File: config.mk
export PLATFORM = ihp-sg13g2
export DESIGN_NAME = collision_detector
export DESIGN_NICKNAME = d
export VERILOG_FILES = /design/src/rtl/collision_detector.sv
export SDC_FILE = /design/constraint.sdc
export NUM_CORES = 1
export LEC_CHECK = 0
export BUFFER_PORTS_ARGS = -buffer_cell sg13g2_buf_2
export CAP_MARGIN = 25
export CORE_MARGIN = 18
export CORE_UTILIZATION = 55
export CTS_BUF_LIST = sg13g2_buf_8
export DETAILED_ROUTE_END_ITERATION = 8
export GPL_TIMING_DRIVEN = 0
export PLACE_DENSITY_LB_ADDON = 0.15
export SLEW_MARGIN = 20
export SYNTH_ARGS = -nofsm -noshare
export SYNTH_HDL_FRONTEND = slang
export SYNTH_SLANG_ARGS = --single-unit
File: constraint.sdc
create_clock -name clock -period 3.35 [get_ports clock]
set_input_delay 0.67 -clock clock [delete_from_list [all_inputs] [get_ports clock]]
set_output_delay 0.67 -clock clock [all_outputs]
set_load 0.01 [all_outputs]
File: src/rtl/collision_detector.sv
// Purpose: scans the stage rectangle table against one player hitbox and publishes a 5-bit contact word.
// Latency: wall/wall_valid update NUM_RECTS+2 cycles after SAMPLE; back-to-back scans every NUM_RECTS+2 cycles.
// Backpressure: table writes are accepted only while idle (cfg_ready = ~busy); the writer holds cfg_we until accepted.
module collision_detector #(
  parameter int NUM_RECTS = 8,
  parameter int PLAYER_W  = 16,
  parameter int PLAYER_H  = 32,
  parameter int MARGIN    = 1
) (
  input  logic                         clock,
  input  logic                         reset,
  input  logic                         enable,
  input  logic [31:0]                  position,
  input  logic                         platform_thru,
  input  logic                         cfg_we,
  input  logic [$clog2(NUM_RECTS)-1:0] cfg_addr,
  input  logic [63:0]                  cfg_data,
  input  logic                         cfg_platform,
  input  logic                         cfg_valid,
  output logic                         cfg_ready,
  output logic [31:0]                  wall,
  output logic                         wall_valid,
  output logic                         busy
);

  localparam int AW = $clog2(NUM_RECTS);
  localparam logic [AW-1:0] LAST_IDX = AW'(NUM_RECTS - 1);

  // 18-bit signed working width leaves headroom for hitbox size and margin on 16-bit coordinates
  localparam logic signed [17:0] PW = 18'(PLAYER_W);
  localparam logic signed [17:0] PH = 18'(PLAYER_H);
  localparam logic signed [17:0] MG = 18'(MARGIN);

  typedef enum logic [1:0] {IDLE, SAMPLE, SCAN, PUBLISH} state_t;

  typedef struct packed {
    logic [15:0] x0;
    logic [15:0] y0;
    logic [15:0] x1;
    logic [15:0] y1;
  } rect_t;

  function automatic logic signed [17:0] sx(input logic [15:0] v);
    return {{2{v[15]}}, v};
  endfunction

  state_t               state_q, state_d;
  logic [AW-1:0]        idx_q, idx_d;
  logic [4:0]           acc_q, acc_d;
  logic [31:0]          pos_q, pos_d;
  logic                 thru_q, thru_d;
  logic [4:0]           wall_q, wall_d;
  logic                 wall_valid_q, wall_valid_d;

  rect_t                rect_q [NUM_RECTS];
  rect_t                rect_d [NUM_RECTS];
  logic [NUM_RECTS-1:0] plat_q, plat_d;
  logic [NUM_RECTS-1:0] vld_q, vld_d;

  logic                 cfg_wr;
  rect_t                cur;
  logic                 cur_vld;
  logic                 cur_plat;
  logic signed [17:0]   px, py, rr, tt, x0, y0, x1, y1;
  logic                 hov, vov;
  logic                 c_up, c_down, c_left, c_right;
  logic [4:0]           hit;

  assign busy       = (state_q != IDLE);
  assign cfg_ready  = ~busy;
  assign cfg_wr     = cfg_we & cfg_ready;
  assign wall       = {27'b0, wall_q};
  assign wall_valid = wall_valid_q;

  // Table update: the accepted write replaces one entry, visible to the next scan
  always_comb begin
    rect_d = rect_q;
    plat_d = plat_q;
    vld_d  = vld_q;
    if (cfg_wr) begin
      rect_d[cfg_addr] = cfg_data;
      plat_d[cfg_addr] = cfg_platform;
      vld_d[cfg_addr]  = cfg_valid;
    end
  end

  // Valid bits are reset so a fresh stage starts empty
  always_ff @(posedge clock or negedge reset) begin
    if (!reset) begin
      vld_q <= '0;
    end else begin
      vld_q <= vld_d;
    end
  end

  // Rectangle bounds and type carry no reset; they only matter once their valid bit is set
  always_ff @(posedge clock) begin
    rect_q <= rect_d;
    plat_q <= plat_d;
  end

  // Contact evaluation of the entry currently addressed by the scan index
  always_comb begin
    cur      = rect_q[idx_q];
    cur_vld  = vld_q[idx_q];
    cur_plat = plat_q[idx_q];
    px       = sx(pos_q[31:16]);
    py       = sx(pos_q[15:0]);
    rr       = px + PW;
    tt       = py + PH;
    x0       = sx(cur.x0);
    y0       = sx(cur.y0);
    x1       = sx(cur.x1);
    y1       = sx(cur.y1);
    hov      = (px < x1) && (rr > x0);
    vov      = (py < y1) && (tt > y0);
    c_down   = hov && (py >= y1 - MG) && (py <= y1 + MG);
    c_up     = hov && (tt >= y0 - MG) && (tt <= y0 + MG);
    c_left   = vov && (px >= x1 - MG) && (px <= x1 + MG);
    c_right  = vov && (rr >= x0 - MG) && (rr <= x0 + MG);
    hit      = '0;
    if (cur_vld) begin
      if (cur_plat) begin
        hit[4] = c_down & ~thru_q;
      end else begin
        hit[3:0] = {c_left, c_right, c_down, c_up};
      end
    end
  end

  // Scan sequencer: sample, walk every entry, publish, then repeat while enabled
  always_comb begin
    state_d      = state_q;
    idx_d        = idx_q;
    acc_d        = acc_q;
    pos_d        = pos_q;
    thru_d       = thru_q;
    wall_d       = wall_q;
    wall_valid_d = 1'b0;
    case (state_q)
      IDLE: begin
        if (enable) state_d = SAMPLE;
      end
      SAMPLE: begin
        pos_d   = position;
        thru_d  = platform_thru;
        acc_d   = '0;
        idx_d   = '0;
        state_d = SCAN;
      end
      SCAN: begin
        acc_d = acc_q | hit;
        if (idx_q == LAST_IDX) begin
          state_d = PUBLISH;
        end else begin
          idx_d = idx_q + AW'(1);
        end
      end
      PUBLISH: begin
        // wall and its strobe are registered together so wall_valid marks the cycle the new word is visible
        wall_d       = acc_q;
        wall_valid_d = 1'b1;
        state_d      = enable ? SAMPLE : IDLE;
      end
      default: state_d = IDLE;
    endcase
  end

  // Sequencer state; reset discards any partially accumulated scan
  always_ff @(posedge clock or negedge reset) begin
    if (!reset) begin
      state_q      <= IDLE;
      idx_q        <= '0;
      acc_q        <= '0;
      pos_q        <= '0;
      thru_q       <= 1'b0;
      wall_q       <= '0;
      wall_valid_q <= 1'b0;
    end else begin
      state_q      <= state_d;
      idx_q        <= idx_d;
      acc_q        <= acc_d;
      pos_q        <= pos_d;
      thru_q       <= thru_d;
      wall_q       <= wall_d;
      wall_valid_q <= wall_valid_d;
    end
  end

endmodule

File: ihp-sg13g2_excerpts/config.mk
# Excerpt of ihp-sg13g2/config.mk
# The design's config.mk overrides what is set with ?=.
export DONT_USE_CELLS += \
sg13g2_lgcp_1 \
sg13g2_sighold \
sg13g2_slgcp_1 \
sg13g2_dfrbp_2
export MIN_ROUTING_LAYER    ?= Metal2
export MAX_ROUTING_LAYER    ?= Metal5
File: ihp-sg13g2_excerpts/tech.lef
# Excerpt of ihp-sg13g2/lef/sg13g2_tech.lef
LAYER Metal1
  TYPE ROUTING ;
  DIRECTION HORIZONTAL ;
  PITCH 0.42 ;
  WIDTH 0.16 ;
END Metal1
LAYER Metal2
  TYPE ROUTING ;
  DIRECTION VERTICAL ;
  PITCH 0.48 ;
  WIDTH 0.20 ;
END Metal2
LAYER Metal3
  TYPE ROUTING ;
  DIRECTION HORIZONTAL ;
  PITCH 0.42 ;
  WIDTH 0.20 ;
END Metal3
LAYER Metal4
  TYPE ROUTING ;
  DIRECTION VERTICAL ;
  PITCH 0.48 ;
  WIDTH 0.20 ;
END Metal4
LAYER Metal5
  TYPE ROUTING ;
  DIRECTION HORIZONTAL ;
  PITCH 0.42 ;
  WIDTH 0.20 ;
END Metal5
# Excerpt of ihp-sg13g2/lef/sg13g2_stdcell.lef
SITE CoreSite
  CLASS CORE ;
  SIZE 0.48 BY 3.78 ;
END CoreSite
File: ihp-sg13g2_excerpts/setRC.tcl
# Excerpt of ihp-sg13g2/setRC.tcl
# kohm/um and pF/um, for estimates until the routed wires are extracted.
set_layer_rc -layer Metal2 -resistance 2.53519E-03 -capacitance 1.69121E-04
set_layer_rc -layer Metal3 -resistance 1.54329E-03 -capacitance 1.82832E-04
set_layer_rc -layer Metal4 -resistance 6.31424E-04 -capacitance 1.66454E-04
set_layer_rc -layer Metal5 -resistance 6.84051E-04 -capacitance 8.57431E-05
set_wire_rc -signal -resistance 2.07259E-03 -capacitance 1.73072E-04
set_wire_rc -clock -resistance 2.48603E-03 -capacitance 1.44812E-04
File: ihp-sg13g2_excerpts/cells.lib
/* Parts of the Liberty data used for synthesis and timing (excerpt, values as in the source).
   Cells: for some kinds of gate, the type with the most total area after synthesis of run 1. Some
   cells of the worst setup path after synthesis of run 1 are included. Some of that path's arcs
   have their delay table, with only the index points near the path's slews and loads. Everything
   else is left out. */
/* ihp-sg13g2/lib/sg13g2_stdcell_typ_1p20V_25C.lib */
library (sg13g2_stdcell_typ_1p20V_25C) {
  delay_model : table_lookup;
  capacitive_load_unit (1,pf);
  leakage_power_unit : "1pW";
  time_unit : "1ns";
  voltage_unit : "1V";
  nom_temperature : 25;
  nom_voltage : 1.2;
  operating_conditions (sg13g2_stdcell_typ_1p20V_25C) {
    process : 1;
    temperature : 25;
    voltage : 1.2;
  }
  lu_table_template (TIMING_DELAY_7x7ds1) {
    variable_1 : input_net_transition;
    variable_2 : total_output_net_capacitance;
  }
  cell (sg13g2_buf_1) {
    area : 7.2576;
    cell_leakage_power : 110.317;
    pin (X) {
      direction : "output";
      function : "A";
    }
    pin (A) {
      direction : "input";
      capacitance : 0.00226339;
    }
  }
  cell (sg13g2_buf_16) {
    area : 45.36;
    pin (X) {
      direction : "output";
      function : "A";
      timing () {
        related_pin : "A";
        timing_sense : positive_unate;
        timing_type : combinational;
        cell_fall (TIMING_DELAY_7x7ds1) {
          index_1 ("0.0186, 0.0966");
          index_2 ("0.001, 0.3744");
          values ( \
            "0.0631229, 0.12956", \
            "0.100157, 0.167888" \
          );
        }
      }
    }
    pin (A) {
      direction : "input";
      capacitance : 0.0170499;
    }
  }
  cell (sg13g2_dfrbpq_1) {
    area : 48.9888;
    cell_leakage_power : 510.516;
    pin (Q) {
      direction : "output";
      function : "IQ";
    }
    pin (CLK) {
      direction : "input";
      capacitance : 0.00276968;
    }
    pin (D) {
      direction : "input";
      capacitance : 0.00141962;
    }
    pin (RESET_B) {
      direction : "input";
      capacitance : 0.00508666;
    }
    ff (IQ,IQN) {
      clear : "RESET_B'";
      clocked_on : "CLK";
      next_state : "D";
    }
  }
  cell (sg13g2_mux2_1) {
    area : 18.144;
    cell_leakage_power : 246.339;
    pin (X) {
      direction : "output";
      function : "(!S*A0)+(S*A1)";
    }
    pin (A0) {
      direction : "input";
      capacitance : 0.00278055;
    }
    pin (A1) {
      direction : "input";
      capacitance : 0.00288461;
    }
    pin (S) {
      direction : "input";
      capacitance : 0.00505031;
    }
  }
  cell (sg13g2_mux2_2) {
    area : 19.9584;
    pin (X) {
      direction : "output";
      function : "(!S*A0)+(S*A1)";
      timing () {
        related_pin : "A0";
        timing_sense : positive_unate;
        timing_type : combinational;
        cell_rise (TIMING_DELAY_7x7ds1) {
          index_1 ("0.0186, 0.0966");
          index_2 ("0.001, 0.0468");
          values ( \
            "0.0900114, 0.167762", \
            "0.127689, 0.205887" \
          );
        }
      }
    }
    pin (A0) {
      direction : "input";
      capacitance : 0.00277208;
    }
    pin (A1) {
      direction : "input";
      capacitance : 0.00287527;
    }
    pin (S) {
      direction : "input";
      capacitance : 0.00504218;
    }
  }
  cell (sg13g2_o21ai_1) {
    area : 9.072;
    cell_leakage_power : 126.64;
    pin (Y) {
      direction : "output";
      function : "!((A1+A2)*B1)";
      timing () {
        related_pin : "A1";
        timing_sense : negative_unate;
        timing_type : combinational;
        cell_rise (TIMING_DELAY_7x7ds1) {
          index_1 ("0.0966, 0.174");
          index_2 ("0.001, 0.0234");
          values ( \
            "0.0953483, 0.256032", \
            "0.113884, 0.283765" \
          );
        }
      }
    }
    pin (A1) {
      direction : "input";
      capacitance : 0.00337155;
    }
    pin (A2) {
      direction : "input";
      capacitance : 0.0033406;
    }
    pin (B1) {
      direction : "input";
      capacitance : 0.00320963;
    }
  }
  cell (sg13g2_or4_1) {
    area : 14.5152;
    pin (X) {
      direction : "output";
      function : "(A+B+C+D)";
      timing () {
        related_pin : "A";
        timing_sense : positive_unate;
        timing_type : combinational;
        cell_fall (TIMING_DELAY_7x7ds1) {
          index_1 ("0.0186, 0.0966, 0.174");
          index_2 ("0.001, 0.0234");
          values ( \
            "0.186325, 0.273292", \
            "0.21251, 0.299456", \
            "0.231399, 0.318971" \
          );
        }
      }
    }
    pin (A) {
      direction : "input";
      capacitance : 0.00258785;
    }
    pin (B) {
      direction : "input";
      capacitance : 0.00249715;
    }
    pin (C) {
      direction : "input";
      capacitance : 0.00246439;
    }
    pin (D) {
      direction : "input";
      capacitance : 0.00238229;
    }
  }
  cell (sg13g2_xnor2_1) {
    area : 14.5152;
    cell_leakage_power : 194.767;
    pin (Y) {
      direction : "output";
      function : "!(A^B)";
    }
    pin (A) {
      direction : "input";
      capacitance : 0.00562179;
    }
    pin (B) {
      direction : "input";
      capacitance : 0.00508831;
    }
  }
}
# Word-level counts from Yosys, hierarchy flattened
# Cells that the tools add are included.
dict set report totals {
  ff_bits 577
  inputBits 106
  out_inout_bits 35
  word_cells 126
}
dict set report classes {
  addsub 11
  n_lt_le_gt_ge 18
  eq_ne 7
  mux 25
  bitwise_logic 7
  n_reduce_logical 17
}
# operator n
set op_table {}
lappend op_table {{$bwmux 512} 1}
lappend op_table {{$bmux 64 s3} 1}
lappend op_table {{$demux 64 s3} 1}
lappend op_table {{$mux 64} 3}
lappend op_table {{$add 16x2->17 const B} 4}
lappend op_table {{$sub 16x2->17 const B} 4}
lappend op_table {{$ge 16x17->1} 2}
lappend op_table {{$ge 17x17->1} 2}
lappend op_table {{$gt 17x16->1} 2}
lappend op_table {{$le 16x17->1} 2}
lappend op_table {{$le 17x17->1} 2}
lappend op_table {{$lt 16x16->1} 2}
lappend op_table {{$add 16x6->17 const B} 1}
lappend op_table {{$add 16x7->17 const B} 1}
lappend op_table {{$bwmux 8} 2}
lappend op_table {{$logic_and 1x1->1} 12}
lappend op_table {{$pmux 5 s2} 1}
lappend op_table {{$ge 4x4->1 const B} 2}
lappend op_table {{$lt 3x4->1 const B} 2}
lappend op_table {{$not 3->4} 2}
lappend op_table {{$pmux 2 s4} 1}
lappend op_table {{$bmux 1 s3} 2}
lappend op_table {{$mux 1} 6}
lappend op_table {{$ne 2x2->1 const B} 3}
lappend op_table {{other kinds (18)} 24}

# Longest topological paths before layout
# Gate-level depths: netlist of run 1.
dict set report depth {
  ltp_word 13
  mapped_depth 20
  mapped_depth_nobuf 13
}

# Worst setup path before layout of run 1
# No wires, ideal clock.
dict set report synth_path {
  kind {flip-flop to flip-flop}
  startpoint {reg idx_q[0]}
  endpoint {reg acc_q[4]}
  setup_time_ns 0.129
  t_arrival_ns 2.286
  t_required_ns 3.221
  setup_slack_ns 0.935
  stages_incl_launch_ff 18
  n_path_buf 4
  path_cell_list {dfrbpq_1 -> buf_16 -> mux4_1 -> mux2_2 -> buf_8 -> nand4_1 -> buf_4 -> nor4_2 -> and4_1 -> buf_8 -> and2_2 -> a22oi_1 -> or4_1 -> a221oi_1 -> nand3b_1 -> and2_2 -> nand4_1 -> o21ai_1}
}
dict set report synth_via {
  elab_chain_cells 13
  word_cells_on_any_way 22
  cone_classes {add/sub (2); order compare (4); mux (10); bitwise (3); reduce/logical (3)}
}
# element line_no
set synth_rtl {}
lappend synth_rtl {{start: declaration} 48} ;# logic [AW-1:0] idx_q, idx_d;
lappend synth_rtl {{start signal: assignment} 181} ;# idx_q <= idx_d;
lappend synth_rtl {{$not 3->4 (implied by the code)} 104} ;# cur = rect_q[idx_q];
lappend synth_rtl {{$bmux 64 s3} 104}
lappend synth_rtl {{$mux 64 (implied by the code) (2 in a row)} 104}
lappend synth_rtl {{$sub 16x2->17, or another cell as far along} 117} ;# c_down = hov && (py >= y1 - MG) && (py <= y1 + MG);
lappend synth_rtl {{$ge 16x17->1 or $logic_and 1x1->1 (tied branches)} {117, 115}}
lappend synth_rtl {{$logic_and 1x1->1 (2 in a row)} 117}
lappend synth_rtl {{$and 1x1->1} 124} ;# hit[4] = c_down & ~thru_q;
lappend synth_rtl {{$mux 1} 123} ;# if (cur_plat) begin
lappend synth_rtl {{$mux 5 (*)} 122} ;# if (cur_vld) begin
lappend synth_rtl {{$or 5x5->5 (*)} 152} ;# acc_d = acc_q | hit;
lappend synth_rtl {{$pmux 5 s2 (*)} 140} ;# case (state_q)
lappend synth_rtl {{end signal: assignment} 174} ;# acc_q <= '0;
lappend synth_rtl {{end signal: assignment} 182} ;# acc_q <= acc_d;
lappend synth_rtl {{end: declaration} 49} ;# logic [4:0] acc_q, acc_d;
# Mark *: on every way between the ends. The rest lies on a longest branch, timed or not. The select of a mux whose other input is x is not followed.
# A chain may end at the register's enable or synchronous reset.

# Final worst setup path of run 1
dict set report layout_path {
  startpoint {reg idx_q[1]}
  endpoint {reg acc_q[3]}
}
dict set report layout_via {
  elab_chain_cells 12
  word_cells_on_any_way 21
  cone_classes {add/sub (2); order compare (4); mux (10); bitwise (2); reduce/logical (3)}
}
# element line_no
set layout_rtl {}
lappend layout_rtl {{$not 3->4 (implied by the code)} 104}
lappend layout_rtl {{$bmux 64 s3} 104}
lappend layout_rtl {{$mux 64 (implied by the code) (2 in a row)} 104}
lappend layout_rtl {{$sub 16x2->17, or another cell as far along} 119} ;# c_left = vov && (px >= x1 - MG) && (px <= x1 + MG);
lappend layout_rtl {{$ge 16x17->1 or $logic_and 1x1->1 (tied branches)} {119, 116}}
lappend layout_rtl {{$logic_and 1x1->1 (2 in a row)} 119}
lappend layout_rtl {{$mux 4} 123}
lappend layout_rtl {{$mux 5 (*)} 122}
lappend layout_rtl {{$or 5x5->5 (*)} 152}
lappend layout_rtl {{$pmux 5 s2 (*)} 140}
# Marks and branches as above.

# Cells and area after synthesis of run 1, for the excerpt's cell types
# lib_cell n area_um2
set synth_cells_by_type {}
lappend synth_cells_by_type {dfrbpq_1 577 28266.5}
lappend synth_cells_by_type {mux2_1 618 11213.0}
lappend synth_cells_by_type {buf_1 263 1908.7}
lappend synth_cells_by_type {o21ai_1 171 1551.3}
lappend synth_cells_by_type {xnor2_1 99 1437.0}
lappend synth_cells_by_type {buf_16 12 544.3}
lappend synth_cells_by_type {or4_1 9 130.6}
lappend synth_cells_by_type {mux2_2 2 39.9}
lappend synth_cells_by_type {{other types (34)} 1305 16725.3}
lappend synth_cells_by_type {total 3056 61816.7}

# Slew, load and delay along the worst setup path after synthesis of run 1
# No wires, ideal clock.
dict set report synth_launch {
  kind {flip-flop to flip-flop}
  launch_clk_at_ns 0.0000
}
# lib_cell pins edges in_slew_ns load_cap_pF cell_delay_ns out_arrival_ns
set synth_path_arcs {}
lappend synth_path_arcs {dfrbpq_1 CLK->Q rise->fall 0.0000 0.0168 0.1839 0.1839}
lappend synth_path_arcs {buf_16 A->X fall->fall 0.0597 0.0820 0.0972 0.2811}
lappend synth_path_arcs {mux4_1 S0->X fall->rise 0.0324 0.0053 0.1979 0.4790}
lappend synth_path_arcs {mux2_2 A0->X rise->rise 0.0441 0.0087 0.1155 0.5944}
lappend synth_path_arcs {buf_8 A->X rise->rise 0.0405 0.0278 0.0770 0.6714}
lappend synth_path_arcs {nand4_1 D->Y rise->fall 0.0283 0.0036 0.1064 0.7779}
lappend synth_path_arcs {buf_4 A->X fall->fall 0.0801 0.0142 0.1012 0.8790}
lappend synth_path_arcs {nor4_2 D->Y fall->rise 0.0280 0.0139 0.1432 1.0222}
lappend synth_path_arcs {and4_1 D->X rise->rise 0.1774 0.0087 0.2178 1.2401}
lappend synth_path_arcs {buf_8 A->X rise->rise 0.0618 0.0143 0.0820 1.3221}
lappend synth_path_arcs {and2_2 B->X rise->rise 0.0228 0.0066 0.0977 1.4198}
lappend synth_path_arcs {a22oi_1 B2->Y rise->fall 0.0344 0.0051 0.0574 1.4772}
lappend synth_path_arcs {or4_1 A->X fall->fall 0.0702 0.0062 0.2240 1.7012}
lappend synth_path_arcs {a221oi_1 A2->Y fall->rise 0.0524 0.0022 0.1429 1.8441}
lappend synth_path_arcs {nand3b_1 A_N->Y rise->rise 0.1002 0.0059 0.1036 1.9478}
lappend synth_path_arcs {and2_2 B->X rise->rise 0.0493 0.0062 0.1085 2.0563}
lappend synth_path_arcs {nand4_1 C->Y rise->fall 0.0336 0.0064 0.1275 2.1838}
lappend synth_path_arcs {o21ai_1 A1->Y fall->rise 0.1110 0.0014 0.1018 2.2856}
dict set report synth_path_end {
  t_arrival_ns 2.2856
  t_required_ns 3.2210
  setup_slack_ns 0.9354
}

==> flow_metrics.tcl, run 1 <==
set metrics [dict create \
    run_status "complete, but fails checks" \
    failed_checks "max-fanout violations" \
    yosysWarnings 1 \
    insertedDiodeCount 0 \
    syn2layout_area_growth_pct 15.03 \
    n_fill_cell 5273 \
    yosysSeqAreaShare 0.4573 \
    number_of_i_o_pins 141 \
    clockBufferDepth 3 \
    synthesis.area_um2 61820 \
    floorplan.rows 88 \
    rrSetupSlack_ps 130 \
    finalSetupTns_ps 0 \
    port_buffers 45 \
    fp.dieArea_um2 137800 \
    multi_input_area_um2 29230 \
    max_freq_mhz 310.7 \
    start_util 0.5555 \
    critPathMaxFanout 8 \
    place_hpwl_um 115600 \
    syn_avg_cell_area_um2 20.23 \
    critical_path.startpoint_type "flop" \
    synth_seq_cells 577 \
    worst_ep_arrival_time_ps 3490 \
    timing_worst_slew_pin_value_ps 552.7 \
    insertion_delay_ps 390 \
    tap_cells 0 \
    synth.lib_cells_used.distinct 42 \
    clk_pin_slew_ps 30 \
    core_um2 111300 \
    pin_count_of_the_biggest_net_entering_global_routing 17 \
    clock_tree.root_cell "sg13g2_buf_8" \
    drtIter0Drc 1790 \
    finalMaxSlewViolations 0 \
    grt_first_pass_wirelength_um 209200 \
    finalWorstPathRequiredPeriod_ps 3218 \
    dr_total_vias 26030 \
    global_route.overflow_total 0 \
    ctsHtreeMaxLevel 4 \
    slew-limit-headroom 0.7796 \
    horiz_die_dim_um 371.3 \
    fanout_violations 1 \
    drc 0 \
    ant_nets 0 \
    clock_sink_count 577 \
    max_cap_violations 0 \
    grt_pass1_vias 26220 \
    worstPathRequired_ps 3620 \
    tritoncts "built" \
    worst_hold_path_type "reg -> reg" \
    grt_antenna_before_repair 1 \
    syn-instance-count 3056 \
    detailedRoute.firstPassIterationCount 5 \
    final_nets 4066 \
    number_of_clock_buffers_inserted_by_tritoncts 90 \
    gr-usage-all-layers 0.1337 \
    worst-setup-path-type "reg -> reg" \
    chipHeight_um 371.3 \
    drive_above_1_share 0.1028 \
    finalHoldViolations 0 \
    detail_route.vias_per_cell 6.557 \
    globalplace.congestion 0.5113 \
    route.detailed.wl_per_inst_um 36.34 \
    report.final.setup_viol 0 \
    routed_wirelength_um 144200 \
    setup.worst_path.end_class "flop" \
    timing.final.crit_share 0.9607 \
    synth_top_flop_cell "sg13g2_dfrbpq_1" \
    maximum_clock_skew_at_final_layout_ps 15.93 \
    ff_latch_area_um2 28270 \
]
critical path, stage by stage, from the launching register on:
cell and delay (ps):
sg13g2_dfrbpq_2 210, sg13g2_buf_16 90, sg13g2_buf_16 70, sg13g2_buf_8 100, sg13g2_buf_16 90, sg13g2_buf_8 100
sg13g2_buf_16 90, sg13g2_buf_8 100, sg13g2_buf_16 90, sg13g2_buf_8 100, sg13g2_mux4_1 260, sg13g2_mux2_1 200
sg13g2_buf_4 160, sg13g2_nand4_1 150, sg13g2_nor3_2 120, sg13g2_nand2_1 90, sg13g2_xnor2_1 120, sg13g2_a221oi_1 160
sg13g2_o21ai_1 70, sg13g2_o21ai_1 170, sg13g2_buf_1 130, sg13g2_nand2_1 60, sg13g2_a221oi_1 150, sg13g2_a21o_1 140
sg13g2_o21ai_1 60
repair_timing:
item,4_1_cts,5_1_grt
endpoints found under the setup margin,9,21
cloned,0,0
hold buffers,0,0
setup buffers,14,27
pin swaps,10,38
resized for setup,142,57
layer usage:
metal / wire (um) / GRT usage / vias up
Metal5: 434 / 0.0007167 / -
Metal3: 67010 / 0.2260 / 944
Metal4: 5808 / 0.004030 / 27
Metal1: - / - / 12800
Metal2: 70990 / 0.3121 / 12260
flip-flops by register name, indices dropped and copies added, names as in the netlist:
signal / flops
pos_q: 32
thru_q: 1
wall_valid: 1
idx_q: 3
acc_q: 5
wall_q: 5
state_q: 2
vld_q: 8
rect_q: 512
plat_q: 8
metrics by stage:
step	worst slack, ps	util	hold slack, ps	instances	area (um2)
after floorplan	935.4	-	262.0	3601	65770
after global placement	-62.25	0.5947	274.7	3646	66180
after detailed placement	-2172	0.6070	279.4	3835	67550
after CTS	1.297	0.6347	288.3	3945	70630
after global routing	-18.21	0.6390	303.4	3969	71110
final	131.6	0.6390	289.4	3969	71110
cells in the mapped netlist, drive strengths merged (53+ instances only):
cell type,n,area [um2]
nor3,60,544.3
and2,53,484.4
mux4,143,5449
xnor2,99,1437
dfrbpq,577,28270
a21oi,110,1003
nand3,69,626.0
nand2,183,1335
buf,391,4070
o21ai,171,1551
inv,83,460.9
nor2,123,914.5
mux2,620,11250
cell families (layout without fill, tap and decap cells):
family | count (synthesis) | after routing | synth area share
compound gates | 396 | 396 | 0.06481
flops | 577 | 577 | 0.4573
mux | 763 | 763 | 0.2702
xor+xnor | 115 | 115 | 0.02700
other cells | 2 | 547 | 0.0002348
simple gates | 729 | 729 | 0.1072
buf+inv | 474 | 842 | 0.07329
cells in the final DEF (no fill, tap or decap), drive strengths merged, types with 53 or more instances in the layout:
| master | n |
|---|---|
| buf | 756 |
| nand2 | 183 |
| nor3 | 60 |
| mux2 | 620 |
| tiehi | 520 |
| nand3 | 69 |
| dfrbpq | 577 |
| o21ai | 171 |
| xnor2 | 99 |
| and2 | 53 |
| a21oi | 110 |
| nor2 | 123 |
| mux4 | 143 |
| inv | 86 |
final cells by class:
type,instances,share of cell area
buffer,383,0.05774
clock buffer,98,0.03251
clock inverter,3,0.0002552
inverter,83,0.006507
multi-input combinational,2003,0.4111
sequential,577,0.3975
tie,547,0.05583
timing repair buffer,275,0.03850
final timing paths:
path                                       from                     to  cells after the start
max in group asynchronous                 reset  wall_q[0]$_DFFE_PN0P_                      5
setup / recovery           idx_q[1]$_DFFE_PN0P_   acc_q[3]$_DFFE_PN0P_                     24
min in group asynchronous                 reset   pos_q[8]$_DFFE_PN0P_                      2
hold / removal             acc_q[2]$_DFFE_PN0P_   acc_q[2]$_DFFE_PN0P_                      2
setup reg to reg           idx_q[1]$_DFFE_PN0P_   acc_q[3]$_DFFE_PN0P_                     24
hold reg to reg            acc_q[2]$_DFFE_PN0P_   acc_q[2]$_DFFE_PN0P_                      2
Power of run 1 is left out: the tool's default activity adds up to more than one toggle a clock period on the data nets, which glitch-free logic cannot reach.
==> inputs of run 2 (changes only) <==
--- a/config.mk
+++ b/config.mk
@@ -12,6 +12,7 @@
 export CTS_BUF_LIST = sg13g2_buf_8
 export DETAILED_ROUTE_END_ITERATION = 8
 export GPL_TIMING_DRIVEN = 0
+export MAX_ROUTING_LAYER = Metal4
 export PLACE_DENSITY_LB_ADDON = 0.15
 export SLEW_MARGIN = 20
 export SYNTH_ARGS = -nofsm -noshare
==> flow_metrics.tcl, run 2 (synthesized netlist as in run 1, its figures left out) <==
set metrics [dict create \
    groute.layer.metal3.usage 0.2276 \
    place_hpwl_um 115600 \
    clk_pin_slew_ps 30 \
    grt_pass1_vias 26560 \
    slew-limit-headroom 0.7866 \
    max_cap_violations 0 \
    worstPathRequired_ps 3600 \
    mostFrequentLayoutCell "sg13g2_mux2_1" \
    report.final.setup_viol 0 \
    tritoncts "built" \
    max_freq_mhz 313.9 \
    path_common_cell "sg13g2_buf_8" \
    critPathMaxFanout 8 \
    ctsHtreeMaxLevel 4 \
    worst_ep_arrival_time_ps 3430 \
    tap_cells 0 \
    top_register "rect_q" \
    most_frequent_cells_in_the_layout "sg13g2_mux2_1, sg13g2_dfrbpq_1, sg13g2_tiehi, sg13g2_buf_1, sg13g2_nand2_1" \
    critPathMaxStageDelay_ps 220 \
    pin_count_of_the_biggest_net_entering_global_routing 17 \
    finalMaxSlewViolations 0 \
    routed_wirelength_um 144400 \
    timing_worst_slew_pin_value_ps 535.1 \
    largest_reg_flops 512 \
    dr_total_vias 26090 \
    worst-setup-path-type "reg -> reg" \
    maximum_clock_skew_at_final_layout_ps 16.43 \
    global_route.overflow_total 0 \
    timing.final.crit_share 0.9510 \
    detail_route.vias_per_cell 6.572 \
    route.detailed.wl_per_inst_um 36.36 \
    use_metal2 0.3099 \
    drive_above_1_share 0.1038 \
    clock_sink_count 577 \
    clock_tree.root_cell "sg13g2_buf_8" \
    horiz_die_dim_um 371.3 \
    grt_most_used_layer "Metal2" \
    fp.dieArea_um2 137800 \
    number_of_clock_buffers_inserted_by_tritoncts 90 \
    syn2layout_area_growth_pct 15.07 \
    gr-usage-metal4 0.005068 \
    worst_setup_slack_final_ps 164.3 \
    start_util 0.5555 \
    run_status "complete, but fails checks" \
    setup.worst_path.end_class "flop" \
    place_ws_ps -2172 \
    core_um2 111300 \
    fanout_violations 1 \
    hold_buffers 0 \
    chipHeight_um 371.3 \
    gr-usage-all-layers 0.1845 \
    floorplan.rows 88 \
    drc 0 \
    finalWorstPathRequiredPeriod_ps 3186 \
    detailedRoute.firstPassIterationCount 5 \
    worst_hold_path_type "reg -> reg" \
    finalSetupTns_ps 0 \
    ant_nets 0 \
    globalplace.congestion 0.6357 \
    crit_slowest_cell "sg13g2_buf_1" \
    number_of_i_o_pins 141 \
    insertion_delay_ps 390 \
    sequence_of_cells_on_the_critical_path "buf_8, buf_8, buf_8, buf_4, buf_8, buf_8, buf_8, buf_8, buf_4, and2_1, a21oi_1, buf_1, nand4_1, buf_2, nor4_2, nor2_1, o21ai_1, a21oi_1, a221oi_1, nand3b_1, o21ai_1, nand4_1, o21ai_1" \
    clockBufferDepth 3 \
    biggestRegsByFlops "rect_q x512, pos_q x32" \
    port_buffers 45 \
    drtIter0Drc 1723 \
    grt_antenna_before_repair 1 \
    grt_first_pass_wirelength_um 210100 \
    finalHoldViolations 0 \
    failed_checks "max-fanout violations" \
    final_nets 4066 \
    critical_path.startpoint_type "flop" \
]
run 2: metrics by stage:
step / util / hold WS [ps] / cell area, um2 / cells
after global placement: 0.5947 / 274.7 / 66180 / 3646
after CTS: 0.6347 / 288.3 / 70630 / 3945
after global routing: 0.6392 / 303.4 / 71130 / 3970
after detailed placement: 0.6070 / 279.4 / 67550 / 3835
final: 0.6392 / 285.2 / 71130 / 3970
after floorplan: - / 262.0 / 65770 / 3601
run 2: metal layers:
layer / share of wire / wire [um]
Metal2: 0.49 / 70710
Metal3: 0.47 / 67510
Metal4: 0.042 / 6130
Metal5: 0 / 0
run 2: critical path: cells and delay by family (launching register included):
kind	cells	cell delay, ps
DFF	1	190
buffers and inverters	11	1250
and+or+nand+nor	6	900
AOI/OAI and AO/OA	6	720
run 2: area by class of cell:
cell class	instances	area (um2)
Timing Repair Buffer	279	2774
Buffer	379	4077
Tie cell	547	3970
Clock buffer	98	2312
Clock inverter	3	18.14
Fill cell	5270	40150
Antenna cell	1	5.443
Multi-Input combinational cell	2003	29250
Sequential cell	577	28270
Inverter	83	462.7
run 2: final timing paths:
check / start / end / slack (ps) / depth (start not counted)
max in group asynchronous: reset / wall_q[0]$_DFFE_PN0P_ / 1770 / 5
worst max register to register: idx_q[2]$_DFFE_PN0P_ / acc_q[2]$_DFFE_PN0P_ / 160 / 23
worst min-delay path: acc_q[3]$_DFFE_PN0P_ / acc_q[3]$_DFFE_PN0P_ / 290 / 2
worst min register to register: acc_q[3]$_DFFE_PN0P_ / acc_q[3]$_DFFE_PN0P_ / 290 / 2
worst max-delay path: idx_q[2]$_DFFE_PN0P_ / acc_q[2]$_DFFE_PN0P_ / 160 / 23
min in group asynchronous: reset / pos_q[8]$_DFFE_PN0P_ / 780 / 2
run 2: timing repair:
item,4_1_cts,5_1_grt
pin swaps,10,41
cloned,0,0
endpoints found under the setup margin,9,14
setup buffers,14,31
resized for setup,142,63
Power of run 2 is left out for the same reason.
==> inputs of run 3 (changes only) <==
--- a/config.mk
+++ b/config.mk
@@ -9,7 +9,6 @@
 export CAP_MARGIN = 25
 export CORE_MARGIN = 18
 export CORE_UTILIZATION = 55
-export CTS_BUF_LIST = sg13g2_buf_8
 export DETAILED_ROUTE_END_ITERATION = 8
 export GPL_TIMING_DRIVEN = 0
 export MAX_ROUTING_LAYER = Metal4
==> flow_metrics.tcl, run 3 (synthesized netlist as in run 1, its figures left out) <==
set metrics [dict create \
    dr_total_vias 26050 \
    clockBufferDepth 3 \
    finalHoldViolations 0 \
    grt_antenna_before_repair 1 \
    pin_count_of_the_biggest_net_entering_global_routing 17 \
    syn2layout_area_growth_pct 18.28 \
    finalWorstPathRequiredPeriod_ps 3244 \
    route.detailed.wl_per_inst_um 36.62 \
    routed_wirelength_um 145200 \
    worst_setup_slack_final_ps 106.3 \
    biggestRegsByFlops "rect_q x512, pos_q x32" \
    port_buffers 45 \
    ant_nets 0 \
    insertion_delay_ps 340 \
    top_register "rect_q" \
    max_cap_violations 0 \
    floorplan.rows 88 \
    fanout_violations 1 \
    largest_reg_flops 512 \
    critPathMaxFanout 8 \
    place_hpwl_um 115600 \
    fin_area_um2 73120 \
    worst_ep_arrival_time_ps 3460 \
    clock_sink_count 577 \
    report.final.setup_viol 0 \
    final_nets 4064 \
    tap_cells 0 \
    horiz_die_dim_um 371.3 \
    start_util 0.5555 \
    setup.worst_path.end_class "flop" \
    grt_pass1_vias 26550 \
    number_of_clock_buffers_inserted_by_tritoncts 90 \
    grt_setup_unrepaired "yes" \
    fp.dieArea_um2 137800 \
    failed_checks "max-fanout violations" \
    ctsHtreeMaxLevel 4 \
    worst-setup-path-type "reg -> reg" \
    core_um2 111300 \
    maximum_clock_skew_at_final_layout_ps 23.45 \
    drtIter0Drc 1638 \
    clock_tree.root_cell "sg13g2_buf_16" \
    detail_route.vias_per_cell 6.568 \
    gr-usage-all-layers 0.1855 \
    timing_worst_slew_pin_value_ps 563.2 \
    number_of_i_o_pins 141 \
    finalCoreUtilization 0.6570 \
    mostFrequentLayoutCell "sg13g2_mux2_1" \
    dpl_cell_area_um2 67550 \
    run_status "complete, but fails checks" \
    tritoncts "built" \
    place_ws_ps -2172 \
    timing.final.crit_share 0.9683 \
    chipHeight_um 371.3 \
    worst_hold_path_type "reg -> reg" \
    drc 0 \
    globalplace.congestion 0.6357 \
    clk_pin_slew_ps 30 \
    grt_first_pass_wirelength_um 211200 \
    finalMaxSlewViolations 0 \
    worstPathRequired_ps 3560 \
    drive_above_1_share 0.1011 \
    max_freq_mhz 308.3 \
    slew-limit-headroom 0.7754 \
    global_route.overflow_total 0 \
    detailedRoute.firstPassIterationCount 5 \
    most_frequent_cells_in_the_layout "sg13g2_mux2_1, sg13g2_dfrbpq_1, sg13g2_tiehi, sg13g2_buf_1, sg13g2_nand2_1" \
    critical_path.startpoint_type "flop" \
]
[run 3: cell count changes in the layout (fill, tap and decap cells not counted), moves of 2 or more]
cell and delta:
sg13g2_buf_16 +98, sg13g2_mux2_1 +4, sg13g2_nor4_2 -2, sg13g2_buf_1 +3, sg13g2_nor4_1 +2, sg13g2_buf_8 -105, sg13g2_mux2_2 -4, sg13g2_buf_4 +2
[run 3: cell type report]
class / count / area, um2
fillers: 5100 / 38170
multi-input cells: 2003 / 29220
flip-flops and latches: 577 / 28270
clock buffers: 98 / 4445
plain buffers: 382 / 4084
tie cells: 547 / 3970
repair buffers: 274 / 2653
inverters: 83 / 462.7
clock inverters: 1 / 5.443
diodes: 1 / 5.443
[run 3: what timing repair did]
action                     4_1_cts  5_1_grt
hold buffers                     0        0
setup buffers                   14       26
setup endpoints to repair        9       12
pin swaps                        8       32
gates resized for setup        131       54
[run 3: per-layer routing]
metal	routed length [um]	vias up	global-route usage
Metal4	6103	0	0.006045
Metal2	71560	12310	0.3130
Metal1	-	12790	-
Metal5	0	-	-
Metal3	67560	948	0.2269
[run 3: final timing paths]
path                                            from                    end  slack (ps)  cells past startpoint
worst max register to register  idx_q[0]$_DFFE_PN0P_   acc_q[0]$_DFFE_PN0P_         110                     24
worst min register to register  acc_q[3]$_DFFE_PN0P_   acc_q[3]$_DFFE_PN0P_         280                      2
max in group asynchronous                      reset  wall_q[0]$_DFFE_PN0P_        1730                      5
worst max-delay path            idx_q[0]$_DFFE_PN0P_   acc_q[0]$_DFFE_PN0P_         110                     24
worst min-delay path            acc_q[3]$_DFFE_PN0P_   acc_q[3]$_DFFE_PN0P_         280                      2
min in group asynchronous                      reset  pos_q[11]$_DFFE_PN0P_         820                      2
[run 3: worst max-delay path: stages, from the launching register on]
cell and delay [ps]:
sg13g2_dfrbpq_1 210, sg13g2_buf_16 100, sg13g2_buf_8 110, sg13g2_buf_16 100
sg13g2_buf_8 100, sg13g2_inv_4 60, sg13g2_buf_4 100, sg13g2_buf_8 110
sg13g2_buf_8 100, sg13g2_buf_4 130, sg13g2_mux2_1 190, sg13g2_buf_4 120
sg13g2_buf_2 120, sg13g2_nand4_1 150, sg13g2_buf_2 140, sg13g2_nor4_2 190
sg13g2_and3_1 190, sg13g2_and2_1 90, sg13g2_buf_2 100, sg13g2_a21oi_1 100
sg13g2_nor4_2 200, sg13g2_a22oi_1 90, sg13g2_a21oi_1 100, sg13g2_nand3_1 110
sg13g2_o21ai_1 90
[run 3: through the flow]
step	hold WS [ps]	TNS (ps)	instances
2_1_floorplan	262.0	0	3601
3_3_place_gp	274.7	-62.25	3646
3_5_place_dp	279.4	-13990	3835
4_1_cts	286.6	0	3945
5_1_grt	301.5	-57.15	3966
6_report	282.7	0	3966
Power of run 3 is left out for the same reason.
